### config.mk
export PLATFORM = ihp-sg13g2
export DESIGN_NAME = vector_check_seq
export DESIGN_NICKNAME = d
export VERILOG_FILES = /design/src/rtl/vector_check_seq.sv
export SDC_FILE = /design/constraint.sdc
export NUM_CORES = 1
export LEC_CHECK = 0
export ABC_AREA = 1
export BUFFER_PORTS_ARGS = -buffer_cell sg13g2_buf_1
export CORE_MARGIN = 20
export CORE_UTILIZATION = 50
export DETAILED_ROUTE_END_ITERATION = 16
export PLACE_DENSITY = 0.83
export SYNTH_ARGS = -nofsm -noshare
export SYNTH_HDL_FRONTEND = slang
export SYNTH_SLANG_ARGS = --single-unit
export TNS_END_PERCENT = 5
### constraint.sdc
create_clock -name clk -period 2.85 [get_ports clk]
set_clock_uncertainty 0.05 [all_clocks]
set_input_delay 0.285 -clock clk [delete_from_list [all_inputs] [get_ports clk]]
set_output_delay 0.285 -clock clk [all_outputs]
set_load 0.1 [all_outputs]
### src/rtl/vector_check_seq.sv
// Clocked vector sequencer: applies stored {inputs, expected} vectors to a logic-cell DUT,
// samples its response after a settle window and accumulates a pass/fail verdict.
module vector_check_seq #(
  parameter int IN_W   = 2,
  parameter int OUT_W  = 1,
  parameter int DEPTH  = 4,
  parameter int SETTLE = 1,
  localparam int AW = (DEPTH > 1) ? $clog2(DEPTH) : 1,
  localparam int CW = $clog2(DEPTH + 1),
  localparam int VW = IN_W + OUT_W
) (
  input  logic             clk,
  input  logic             rst,
  input  logic             wr_en,
  input  logic [AW-1:0]    wr_addr,
  input  logic [VW-1:0]    wr_data,
  output logic             wr_err,
  input  logic             start,
  output logic [IN_W-1:0]  dut_in,
  output logic             vec_valid,
  input  logic [OUT_W-1:0] dut_out,
  output logic             busy,
  output logic             done,
  output logic             pass,
  output logic [CW-1:0]    err_count,
  output logic [AW-1:0]    first_err_addr
);

  localparam logic [2:0] S_IDLE   = 3'd0;
  localparam logic [2:0] S_APPLY  = 3'd1;
  localparam logic [2:0] S_SETTLE = 3'd2;
  localparam logic [2:0] S_CHECK  = 3'd3;
  localparam logic [2:0] S_DONE   = 3'd4;

  localparam int SW = (SETTLE > 1) ? $clog2(SETTLE) : 1;
  localparam logic [SW-1:0] SLAST   = SW'((SETTLE > 0) ? SETTLE - 1 : 0);
  localparam logic [AW-1:0] ILAST   = AW'(DEPTH - 1);
  localparam logic [AW:0]   DEPTH_V = (AW + 1)'(DEPTH);

  logic [VW-1:0] tbl [2**AW];
  logic [2:0]    state;
  logic [AW-1:0] idx;
  logic [SW-1:0] scnt;
  logic          idle_like;
  logic          addr_ok;

  assign idle_like = (state == S_IDLE) || (state == S_DONE);
  assign addr_ok   = ({1'b0, wr_addr} < DEPTH_V);
  assign busy      = (state == S_APPLY) || (state == S_SETTLE) || (state == S_CHECK);
  assign done      = (state == S_DONE);
  assign pass      = done && (err_count == '0);

  // Table storage is deliberately left out of reset so vectors survive an aborted run.
  always_ff @(posedge clk) begin
    if (!rst && wr_en && idle_like && addr_ok)
      tbl[wr_addr] <= wr_data;
  end

  always_ff @(posedge clk) begin
    if (rst) begin
      state          <= S_IDLE;
      dut_in         <= '0;
      vec_valid      <= 1'b0;
      wr_err         <= 1'b0;
      err_count      <= '0;
      first_err_addr <= '0;
      idx            <= '0;
      scnt           <= '0;
    end else begin
      wr_err <= wr_en && !(idle_like && addr_ok);
      case (state)
        S_IDLE, S_DONE: begin
          if (start) begin
            state          <= S_APPLY;
            idx            <= '0;
            err_count      <= '0;
            first_err_addr <= '0;
          end
        end
        S_APPLY: begin
          dut_in    <= tbl[idx][VW-1:OUT_W];
          vec_valid <= 1'b1;
          scnt      <= '0;
          state     <= (SETTLE > 0) ? S_SETTLE : S_CHECK;
        end
        S_SETTLE: begin
          if (scnt == SLAST) state <= S_CHECK;
          else               scnt  <= scnt + SW'(1);
        end
        S_CHECK: begin
          if (dut_out != tbl[idx][OUT_W-1:0]) begin
            err_count <= err_count + CW'(1);
            if (err_count == '0) first_err_addr <= idx;
          end
          if (idx == ILAST) begin
            state     <= S_DONE;
            vec_valid <= 1'b0;
          end else begin
            idx   <= idx + AW'(1);
            state <= S_APPLY;
          end
        end
        default: state <= S_IDLE;
      endcase
    end
  end

endmodule

# Yosys cells after proc, flatten, opt, wreduce, memory -nomap -nowiden
# Memory sizes are Yosys's and may differ from the RTL's. A register that Yosys moved wholly into a read port is not among the register bits.
# Cells that the tools add are included.
dict set report totals {
  regBits 15
  latch_bits 0
  mem_bits_rw 12
  romBits 0
  output_inout_bits 12
  mem_count 1
}
# name words width read_ports rd_clocked_by_memory_dff write_ports line
set mem_list {}
lappend mem_list {tbl 4 3 1 1 1 40} ;# logic [VW-1:0] tbl [2**AW];
dict set report op_classes {
  add_sub_neg 3
  n_mul 0
  div_mod_pow 0
  n_lt_le_gt_ge 0
  n_eq_ne 12
  n_shift 0
  muxes 21
  n_bitwise 0
  n_reduce_logical 20
}
# op n
set ops {}
lappend ops {{$mux 3} 5}
lappend ops {{$mux 2} 6}
lappend ops {{$pmux 3 s4} 1}
lappend ops {{$pmux 2 s2} 2}
lappend ops {{$eq 3x2->1 const B} 2}
lappend ops {{$logic_not 3->1} 2}
lappend ops {{$ne 2x1->1 const B} 3}
lappend ops {{$ne 2x2->1 const B} 3}
lappend ops {{$pmux 3 s2} 1}
lappend ops {{$reduce_and 3->1} 2}
lappend ops {{$reduce_bool 2->1} 3}
lappend ops {{$logic_and 1x1->1} 4}
lappend ops {{$mux 1} 4}
lappend ops {{$pmux 1 s2} 2}
lappend ops {{$reduce_and 2->1} 2}
lappend ops {{$reduce_and 4->1} 1}
lappend ops {{$add 3x1->3 const B} 1}
lappend ops {{$eq 3x1->1 const B} 1}
lappend ops {{$eq 3x3->1 const B} 1}
lappend ops {{$logic_or 1x1->1} 3}
lappend ops {{$add 2x1->2 const B} 1}
lappend ops {{$eq 2x2->1 const B} 1}
lappend ops {{$logic_not 1->1} 2}
lappend ops {{$reduce_or 2->1} 1}
lappend ops {{2 further kinds} 2}

# Longest topological paths before layout
# Gate-level depths: netlist of the first run.
dict set report depth {
  ltp_word 6
  depth_mapped 10
  depth_no_buf 10
}

# Worst setup path after synthesis of the first run
# OpenSTA, ideal clock, no wires.
dict set report synth_timing {
  path_kind {register -> output}
  start {reg err_count[0]}
  end {out pass}
  arrival_time_ns 1.569
  slack_ns 0.946
  stages_incl_launch_ff 4
  path_buffers 0
  cell_sequence {dfrbpq_1 -> inv_1 -> nand3_1 -> nor3_1}
}
dict set report synth_via {
  elab_chain_cells 2
}
# element line
set synth_lines {}
lappend synth_lines {{start: declaration} 25} ;# output logic [CW-1:0] err_count,
lappend synth_lines {{start signal: assignment} 92} ;# err_count <= err_count + CW'(1);
lappend synth_lines {{$logic_not 3->1} 51} ;# assign pass = done && (err_count == '0);
lappend synth_lines {{$logic_and 1x1->1} 51}
lappend synth_lines {{end: declaration} 24} ;# output logic pass,
# No other way between the ends.

# Worst setup path after layout of the first run
dict set report layout_timing {
  start {reg state[0]}
  end {out pass}
}
dict set report layout_via {
  elab_chain_cells 2
}
# element line
set layout_lines {}
lappend layout_lines {{start: declaration} 41} ;# logic [2:0] state;
lappend layout_lines {{start signal: assignment} 84} ;# state <= (SETTLE > 0) ? S_SETTLE : S_CHECK;
lappend layout_lines {{$eq 3x3->1} 50} ;# assign done = (state == S_DONE);
lappend layout_lines {{$logic_and 1x1->1} 51}
# No other way between the ends.

==> metrics.md, run 1 <==
| Metric | Value |
|---|---|
| Slew Viols, Final | 0 |
| Layout area overhead | 16.8% |
| HP Start | wr_en |
| Reg2reg path depth | 10 |
| Final Wtd Congestion | 0.483 |
| Finished Layout Cells | 215 |
| Startpoint class of the critical path | register |
| Setup Buffers After CTS | 0 |
| Top FF cell, synth | dfrbpq_1 |
| R2R Path End | err_count[2] |
| Gr usage total | 4.74% |
| Avg Synthesized Cell Area | 15.5 um^2 |
| Worst setup margin | 1420 ps |
| Leak pwr | 125 nW |
| PostCTS Resize Cnt | 0 |
| Final wirelength | 3930 um |
| WHS Endpoint | wr_err |
| N_taps | 0 |
| Drt pass-1 iters | 4 |
| Total grt overflow | 0 |
| Pwr Density | 354 mW/mm^2 |
| Avg WL per Cell | 18.3 um |
| Status | finished, final reports clean |
| Post-Place Cells | 210 |
| Period utilization | 50.3% |
| Number of global-route vias before repair | 1,123 |
| Via/cell ratio | 5.31 |
| Metal3 wire len | 1570 um |
| Hold buffer count at cts | 0 |
| Part of the Yosys area used for sequential elements | 54.7% |
| # rows | 18 |
| Area of the multi-input gates | 980 um^2 |
| Worst-Skew Late Latency | 190 ps |
| Sum of negative setup slack | 0 ps |
| Storage cell area | 0.00137 mm^2 |
| Die X | 111 um |
| Max Clk Rate | 698 MHz |
| Synth cell types | 22 |
| Max Root-Sink Buffers | 2 |
| Worst Path Required | 2520 ps |
| Syn Std Cell Area | 0.00251 mm^2 |
| CORE AREA | 0.00480 mm^2 |
| I/O Buffers | 21 |
| Max-slew headroom | 83.1% |
| Antenna Nets Post-Route | 0 |
| Number of max-cap violations | 0 |
| Clock Sinks | 28 |
| Worst min path class | in -> reg |
| Placement Cell Area | 0.00286 mm^2 |
| Worst slew pin tran | 424 ps |
| Initial core utilization | 52.2% |
| CTS clk-pin slew, worst paths | 50 ps |
| Metal4 Wirelength | 55 um |
| Pwr Total | 1.04 mW |
| Nets | 227 |
| Synth Warn # | 1 |
| Initial antenna violation count | 0 |
| Hold Path Stages | 3 |
| Filler cell count | 276 |
| Pre-CTS WS | 1620 ps |
| # diodes | 0 |
| Largest net degree at the start of global routing | 9 |
| Crit path capture type | output pin |
| Final setup vio count | 0 |
| CTS Buf Count | 5 |
| Share of cells above drive strength 1 | 7.44% |
| Worst hold slack | 235 ps |
| Reg2reg setup slack | 1650 ps |
| Worst path arrival time | 1100 ps |
| Fin util | 61.0% |
| Via count | 1,141 |
| Largest fanout on the critical path | 7 |
| Iter 0 DRT Violations | 53 |
| Yosys reg bits | 28 |
| Hold Violations, Final | 0 |
| CTS tree | done |
| Max VDD drop | 2220 uV |
| RSZ-0062 raised after global routing | no |
| DP HPWL | 3210 um |
| Crit path time final | 1430 ps |
| Finished layout cell area | 0.00293 mm^2 |
| Post-Syn Instances | 162 |
| Crit path from | state[0] |
| Io pins | 22 |
| DRC | 0 |
| Max-fanout violation count | 0 |
| H-tree levels | 2 |
| First-pass GRT wire length | 6470 um |
| Die Area | 0.0123 mm^2 |
| Kind of critical path | reg -> out |
| Root Buffer Master | buf_4 |
| Wl on Metal2 | 2310 um |
| Die height | 111 um |
-- cell families (layout without fill, tap and decap cells) --
family / after synthesis / after routing / share of synthesized area [%]
buffers and inverters: 25 / 51 / 5.93
AND/OR/NAND/NOR: 73 / 73 / 25.0
AO/OA/AOI/OAI: 33 / 33 / 12.7
flip-flops: 28 / 28 / 54.7
other: 1 / 28 / 0.289
multiplexers: 2 / 2 / 1.45
-- sequential cells by signal, indices dropped and copies added (netlist names), named ones only --
register	cells
dut_in	2
err_count	3
first_err_addr	2
idx	2
state	3
tbl	12
vec_valid	1
wr_err	1
-- where the power goes --
part	switching, mW	internal, mW
clock network	0.0768	0.0649
logic	0.162	0.0638
registers	0.0306	0.639
total	0.269	0.768
-- placed cells by master, fill, tap and decap left out, drive strengths merged --
cell type  count
mux2           2
a22oi          2
nor3           9
a221oi         2
nand2         35
inv           24
tiehi         28
nand4          2
nand2b         4
nor2           7
a21o           1
nand3         14
o21ai         15
a21oi         13
nor2b          2
dfrbpq        28
buf           27
-- critical path, cell delays in order (launching register included) --
cell and delay [ps]:
dfrbpq_1 210, nor2_2 170, inv_4 60, nor3_1 100, buf_1 370
-- Yosys cell counts, types with 3 or more instances --
cell type  instances  area [um^2]
nor2_1             5         36.3
inv_2              3         21.8
dfrbpq_1          28         1370
a21oi_1           13          118
nor3_2             3         49.0
o21ai_1           15          136
nor3_1             6         54.4
nand3_1           14          127
nand2b_1           4         36.3
inv_1             20          109
nand2_1           33          240
-- worst max path at each step --
stage               endpoint  slack [ps]
CTS                     pass        1400
detailed placement      pass        1620
global route            pass        1350
floorplan               pass         950
global placement        pass        1650
finish                  pass        1420
-- cell type report --
class | instances | area share, %
clock buffers | 5 | 2.48
inverters | 24 | 4.83
multi-input cells | 108 | 33.5
flip-flops and latches | 28 | 46.8
tie cells | 28 | 6.94
repair buffers | 22 | 5.45
-- layer usage --
layer | GRT usage (%) | up-vias | share of wire, %
Metal1 | - | 638 | -
Metal2 | 12.8 | 483 | 59
Metal3 | 6.98 | 20 | 40
Metal4 | 0 | 0 | 1.4
Metal5 | 0 | - | 0
Power figures use the tool's default switching activity.
==> run 2: changes to the inputs <==
ABC_AREA = 0   (was 1)
clock period = 1.4 ns   (was 2.85 ns; I/O delays follow)
==> run 2 against run 1 <==
Synthesized area decreased by 2.2%. Cell count decreased by 19%. Register-to-register slack got worse by 1500 ps. First-iteration DRC count decreased by 64%. Largest cell class unchanged. Highest routed layer unchanged.
==> metrics.md, run 2 <==
| Metric | Value |
|---|---|
| Status | finished, final reports clean (unchanged) |
| Top cell type's share of synthesized area | 56.0% (was 54.7%) |
| Max Clk Rate | 791 MHz |
| P_sw | 0.568 mW (was 0.269 mW) |
| Largest regs | tbl: 12 flops, err_count: 3 flops, state: 3 flops (unchanged) |
| Crit path time final | 1260 ps |
| Clock Sinks | 28 (unchanged) |
| Synth cell types | 28 (was 22) |
| Number of max-cap violations | 0 (unchanged) |
| Largest family of logic cells by synthesized area | simple AND/OR/NAND/NOR gates (unchanged) |
| # diodes | 0 (unchanged) |
| Die Area | 0.0121 mm^2 (was 0.0123 mm^2) |
| Layout area overhead | 17.1% (was 16.8%) |
| Via count | 945 (was 1,141) |
| Io pins | 22 (unchanged) |
| N_taps | 0 (unchanged) |
| Total grt overflow | 0 (unchanged) |
| Top FF cell, synth | dfrbpq_1 (unchanged) |
| PostCTS Resize Cnt | 0 (unchanged) |
| Pwr Total | 2.28 mW (was 1.04 mW) |
| Post-Syn Instances | 122 (was 162) |
| Gr usage total | 4.99% (was 4.74%) |
| Max-fanout violation count | 0 (unchanged) |
| Slew Viols, Final | 0 (unchanged) |
| Final setup vio count | 0 (unchanged) |
| Reg with most FFs | tbl (unchanged) |
| Sum of negative setup slack | 0 ps (unchanged) |
| Top-count cell post-synth | dfrbpq_1 (was nand2_1) |
| Synth cell count leaders | dfrbpq_1 (28), mux2_1 (15), nor2_1 (9) (was nand2_1 (33), dfrbpq_1 (28), inv_1 (20)) |
| Setup Buffers After CTS | 0 (unchanged) |
| DP HPWL | 3260 um (was 3210 um) |
| I/O Buffers | 21 (unchanged) |
| Finished Layout Cells | 174 (was 215) |
| Largest net degree at the start of global routing | 9 (unchanged) |
| Xor/xnor share of the synthesized area | 1.78% (was 0%) |
| Largest fanout on the critical path | 8 (was 7) |
| Via/cell ratio | 5.43 (was 5.31) |
| Fin util | 64.2% (was 61.0%) |
| Startpoint class of the critical path | register (unchanged) |
| Avg WL per Cell | 23.0 um (was 18.3 um) |
| Crit path capture type | output pin (unchanged) |
| CTS tree | done (unchanged) |
| Clock power frac | 12.6% (was 13.7%) |
| H-tree levels | 2 (unchanged) |
| # rows | 17 (was 18) |
| Dominant cells by area after synthesis | dfrbpq_1 (56%), mux2_1 (11%), mux4_1 (4.7%) (was dfrbpq_1 (55%), nand2_1 (9.6%), o21ai_1 (5.4%)) |
| DRC | 0 (unchanged) |
| First-pass GRT wire length | 6570 um (was 6470 um) |
| Logic pwr share | 22.7% (was 21.8%) |
| Buf/Inv on CP | 1 (was 2) |
| Share of cells above drive strength 1 | 6.90% (was 7.44%) |
| Iter 0 DRT Violations | 19 (was 53) |
| Worst slew pin tran | 423 ps (was 424 ps) |
| Kind of critical path | reg -> out (unchanged) |
| Hold buffer count at cts | 0 (unchanged) |
| CP cell instances | nor2_2, nand2_1, nor2b_2, buf_2 (was nor2_2, inv_4, nor3_1, buf_1) |
| Most frequent cells in the layout | dfrbpq_1 (28), tiehi (28), buf_1 (20) (was nand2_1 (33), dfrbpq_1 (28), tiehi (28)) |
| Worst path arrival time | 1070 ps (was 1100 ps) |
| Pint | 1.71 mW (was 0.768 mW) |
| Syn Std Cell Area | 0.00245 mm^2 (was 0.00251 mm^2) |
| Cell family with most CP delay | simple AND/OR/NAND/NOR gates (was buffers and inverters) |
| Final Wtd Congestion | 0.499 (was 0.483) |
| Part of the Yosys area used for sequential elements | 56.0% (was 54.7%) |
| Leak pwr | 111 nW (was 125 nW) |
| Crit-path max cell delay | 270 ps (was 370 ps) |
| Initial antenna violation count | 0 (unchanged) |
| Antenna Nets Post-Route | 0 (unchanged) |
| Fraction of the mapped netlist area in simple logic gates | 17.1% (was 25.0%) |
| Hold Violations, Final | 0 (unchanged) |
| Max-slew headroom | 83.1% (about the same) |
| Cell taking the most area after synthesis | dfrbpq_1 (unchanged) |
| CTS Buf Count | 5 (unchanged) |
| Initial core utilization | 54.8% (was 52.2%) |
| Die height | 110 um (was 111 um) |
| Nets | 186 (was 227) |
| Die X | 110 um (was 111 um) |
| Power share of the sequential group | 64.8% (was 64.6%) |
| Yosys reg bits | 28 (unchanged) |
| Number of global-route vias before repair | 1,024 (was 1,123) |
| Worst Path Required | 1210 ps (was 2520 ps) |
| Post-Place Cells | 169 (was 210) |
| CORE AREA | 0.00447 mm^2 (was 0.00480 mm^2) |
| Compound-Gate Fraction of Synth Area | 6.29% (was 12.7%) |
| RSZ-0062 raised after global routing | no (unchanged) |
| Highest-delay cell along the critical path | dfrbpq_1 (was buf_1) |
| Multiplexer area fraction after synthesis | 15.8% (was 1.45%) |
| Synth Warn # | 1 (unchanged) |
| Drt pass-1 iters | 4 (unchanged) |
| Sw frac | 24.9% (was 26.0%) |
| Pwr Density | 795 mW/mm^2 (was 354 mW/mm^2) |
| Largest register FFs | 12 (unchanged) |
| CTS clk-pin slew, worst paths | 50 ps (about the same) |
| Period utilization | 90.3% |
| Root Buffer Master | buf_4 (unchanged) |
| Max Root-Sink Buffers | 2 (unchanged) |
| Worst hold slack | 111 ps (was 235 ps) |
| Worst-Skew Late Latency | 190 ps (about the same) |
| Worst min path class | in -> reg (unchanged) |
| Avg Synthesized Cell Area | 20.1 um^2 (was 15.5 um^2) |
| Final wirelength | 4000 um (was 3930 um) |
| Max VDD drop | 4250 uV (was 2220 uV) |
==> run 2: changes by cell type after synthesis, moves of 4 or more <==
cell     before  now
and2_1        0    5
nand2_1      33    6
nand3_1      14    1
inv_1        20    8
nor2_1        5    9
o21ai_1      15    7
mux2_1        2   15
a21oi_1      13    6
==> run 2: metal layers <==
layer | global-route usage, % | up-vias | wire length (um)
Metal5 | 0 | - | 0
Metal4 | 0.0790 | 0 | 120
Metal3 | 7.24 | 20 | 1620
Metal2 | 13.5 | 394 | 2260
Metal1 | - | 531 | -
==> run 2: kinds of logic (layout without fill, tap and decap cells) <==
group | after synthesis | in the layout
compound gates | 16 | 16
other cells | 1 | 28
buf+inv | 11 | 36
simple gates | 45 | 45
flops | 28 | 28
xor+xnor | 3 | 3
mux | 18 | 18
==> run 2: final cells by class <==
| class | count | area [um^2] |
|---|---|---|
| tie | 28 | 203 |
| fill | 230 | 1600 |
| clock buffer | 5 | 72.6 |
| multi-input combinational | 82 | 1010 |
| sequential | 28 | 1370 |
| timing repair buffer | 23 | 172 |
| inverter | 8 | 43.5 |
==> run 2: worst paths after layout <==
path | to | slack, ps | depth (start not counted) | from
min reg2reg | dut_in[1] | 260 | 2 | dut_in[1]
max | pass | 140 | 4 | state[1]
min | wr_err | 110 | 3 | wr_en
max reg2reg | first_err_addr[0] | 160 | 4 | register
==> run 2: power groups by stage <==
stage,combinational [mW],clock (mW),sequential [mW]
2_1_floorplan,0.365,0,1.52
3_3_place_gp,0.497,0,1.49
3_5_place_dp,0.516,0,1.50
4_1_cts,0.520,0.299,1.48
5_1_grt,0.561,0.327,1.49
6_report,0.517,0.287,1.48
==> run 2: tightest hold or removal path, cell delays in order <==
cell and delay [ps]:
buf_1 60, nand2b_1 80, nor2_1 40
==> run 2: metrics by stage <==
step	setup WS [ps]	area [um^2]
floorplan	192	2650
global route	32.8	2870
finish	136	2870
global placement	201	2800
CTS	121	2870
detailed placement	172	2800
==> run 3: changes to the inputs <==
PLACE_DENSITY = 0.78   (was 0.83)
==> run 3 against run 2 <==
Maximum frequency grew 0.61%. Highest routed layer unchanged. Critical endpoint unchanged. Register-to-register slack hardly changed. Combinational power down 2%.
==> metrics.md, run 3 (synthesized netlist as in run 2, its figures left out) <==
| Metric | Value |
|---|---|
| CP cell instances | nor2_2, nand2_1, nor2b_2, buf_2 (unchanged) |
| Hold buffer count at cts | 0 (unchanged) |
| # rows | 17 (unchanged) |
| Worst hold slack | 112 ps (was 111 ps) |
| Largest regs | tbl: 12 flops, err_count: 3 flops, state: 3 flops (unchanged) |
| Final Wtd Congestion | 0.506 (was 0.499) |
| Post-Place Cells | 169 (unchanged) |
| Setup Buffers After CTS | 0 (unchanged) |
| Max Clk Rate | 796 MHz (was 791 MHz) |
| PostCTS Resize Cnt | 0 (unchanged) |
| I/O Buffers | 21 (unchanged) |
| DP HPWL | 3190 um (was 3260 um) |
| Final setup vio count | 0 (unchanged) |
| Worst-Skew Late Latency | 200 ps (was 190 ps) |
| RSZ-0062 raised after global routing | no (unchanged) |
| Period utilization | 89.7% (was 90.3%) |
| Via/cell ratio | 5.37 (was 5.43) |
| Worst path arrival time | 1070 ps (about the same) |
| Buf/Inv on CP | 1 (unchanged) |
| Layout area overhead | 17.1% (unchanged) |
| Area of the multi-input gates | 0.00101 mm^2 (unchanged) |
| Die height | 110 um (unchanged) |
| CTS tree | done (unchanged) |
| Leak pwr | 112 nW (was 111 nW) |
| Pwr Density | 792 mW/mm^2 (was 795 mW/mm^2) |
| Io pins | 22 (unchanged) |
| H-tree levels | 2 (unchanged) |
| Sum of negative setup slack | 0 ps (unchanged) |
| Startpoint class of the critical path | register (unchanged) |
| Worst min path class | in -> reg (unchanged) |
| Iter 0 DRT Violations | 36 (was 19) |
| Worst Path Required | 1210 ps (about the same) |
| Worst slew pin tran | 423 ps (about the same) |
| Gr usage total | 4.94% (was 4.99%) |
| Slew Viols, Final | 0 (unchanged) |
| Initial antenna violation count | 0 (unchanged) |
| # diodes | 0 (unchanged) |
| Nets | 186 (unchanged) |
| Max VDD drop | 2840 uV (was 4250 uV) |
| Largest net degree at the start of global routing | 9 (unchanged) |
| Via count | 934 (was 945) |
| Highest-delay cell along the critical path | dfrbpq_1 (unchanged) |
| Pre-CTS WS | 170 ps (was 172 ps) |
| Finished Layout Cells | 174 (unchanged) |
| Cell family with most CP delay | simple AND/OR/NAND/NOR gates (unchanged) |
| Crit path capture type | output pin (unchanged) |
| Antenna Nets Post-Route | 0 (unchanged) |
| CORE AREA | 0.00447 mm^2 (unchanged) |
| Initial core utilization | 54.8% (unchanged) |
| Worst setup margin | 144 ps (was 136 ps) |
| Crit path time final | 1260 ps (about the same) |
| Hold Violations, Final | 0 (unchanged) |
| Max Root-Sink Buffers | 2 (unchanged) |
| Number of max-cap violations | 0 (unchanged) |
| Clock Sinks | 28 (unchanged) |
| Crit-path max cell delay | 260 ps (was 270 ps) |
| Max-slew headroom | 83.1% (about the same) |
| Share of cells above drive strength 1 | 6.90% (unchanged) |
| DRC | 0 (unchanged) |
| Root Buffer Master | buf_4 (unchanged) |
| Most frequent cells in the layout | dfrbpq_1 (28), tiehi (28), buf_1 (20) (unchanged) |
| Largest fanout on the critical path | 8 (unchanged) |
| CTS clk-pin slew, worst paths | 50 ps (about the same) |
| Final wirelength | 3950 um (was 4000 um) |
| Kind of critical path | reg -> out (unchanged) |
| Largest register FFs | 12 (unchanged) |
| Reg with most FFs | tbl (unchanged) |
| Max-fanout violation count | 0 (unchanged) |
| N_taps | 0 (unchanged) |
| Die Area | 0.0121 mm^2 (unchanged) |
| First-pass GRT wire length | 6450 um (was 6570 um) |
| Filler cell count | 232 (was 230) |
| Total grt overflow | 0 (unchanged) |
| Status | finished, final reports clean (unchanged) |
| CTS Buf Count | 5 (unchanged) |
| Storage cell area | 0.00137 mm^2 (unchanged) |
| Die X | 110 um (unchanged) |
| Avg WL per Cell | 22.7 um (was 23.0 um) |
| Number of global-route vias before repair | 1,068 (was 1,024) |
| Drt pass-1 iters | 4 (unchanged) |
-- run 3: where the power goes --
part / internal [mW] / switching, mW
clock: 0.132 / 0.161
sequential: 1.38 / 0.0934
combinational: 0.205 / 0.304
total: 1.71 / 0.559
-- run 3: layout make-up --
| type | instances | area share [%] |
|---|---|---|
| tie cells | 28 | 7.08 |
| flip-flops and latches | 28 | 47.8 |
| clock buffers | 5 | 2.53 |
| inverters | 8 | 1.52 |
| multi-input cells | 82 | 35.1 |
| repair buffers | 23 | 6.01 |
-- run 3: worst min-delay path, stage by stage --
cell and delay, ps:
buf_1 70, nand2b_1 80, nor2_1 40
-- run 3: worst paths after layout --
kind         slack, ps  startpoint  cells after the start                end
max                140    state[1]                      4               pass
min                110       wr_en                      3             wr_err
max reg2reg        170    register                      4  first_err_addr[0]
min reg2reg        260   dut_in[0]                      2          dut_in[0]
-- run 3: per-stage QoR --
| stage | util (%) | power (mW) | area, um^2 |
|---|---|---|---|
| final | 64.2 | 2.27 | 2870 |
| after global routing | 64.2 | 2.36 | 2870 |
| after CTS | 64.2 | 2.29 | 2870 |
| after detailed placement | 62.6 | 2.00 | 2800 |
| after global placement | 62.6 | 1.98 | 2800 |
| after floorplan | - | 1.89 | 2650 |
-- run 3: per-layer routing --
| metal | wire, um | up-vias | track usage, % | part of all wire, % |
|---|---|---|---|---|
| Metal2 | 2190 | 393 | 13.0 | 55 |
| Metal5 | 0 | - | 0 | 0 |
| Metal1 | - | 531 | - | - |
| Metal3 | 1690 | 10 | 7.50 | 43 |
| Metal4 | 76 | 0 | 0 | 1.9 |
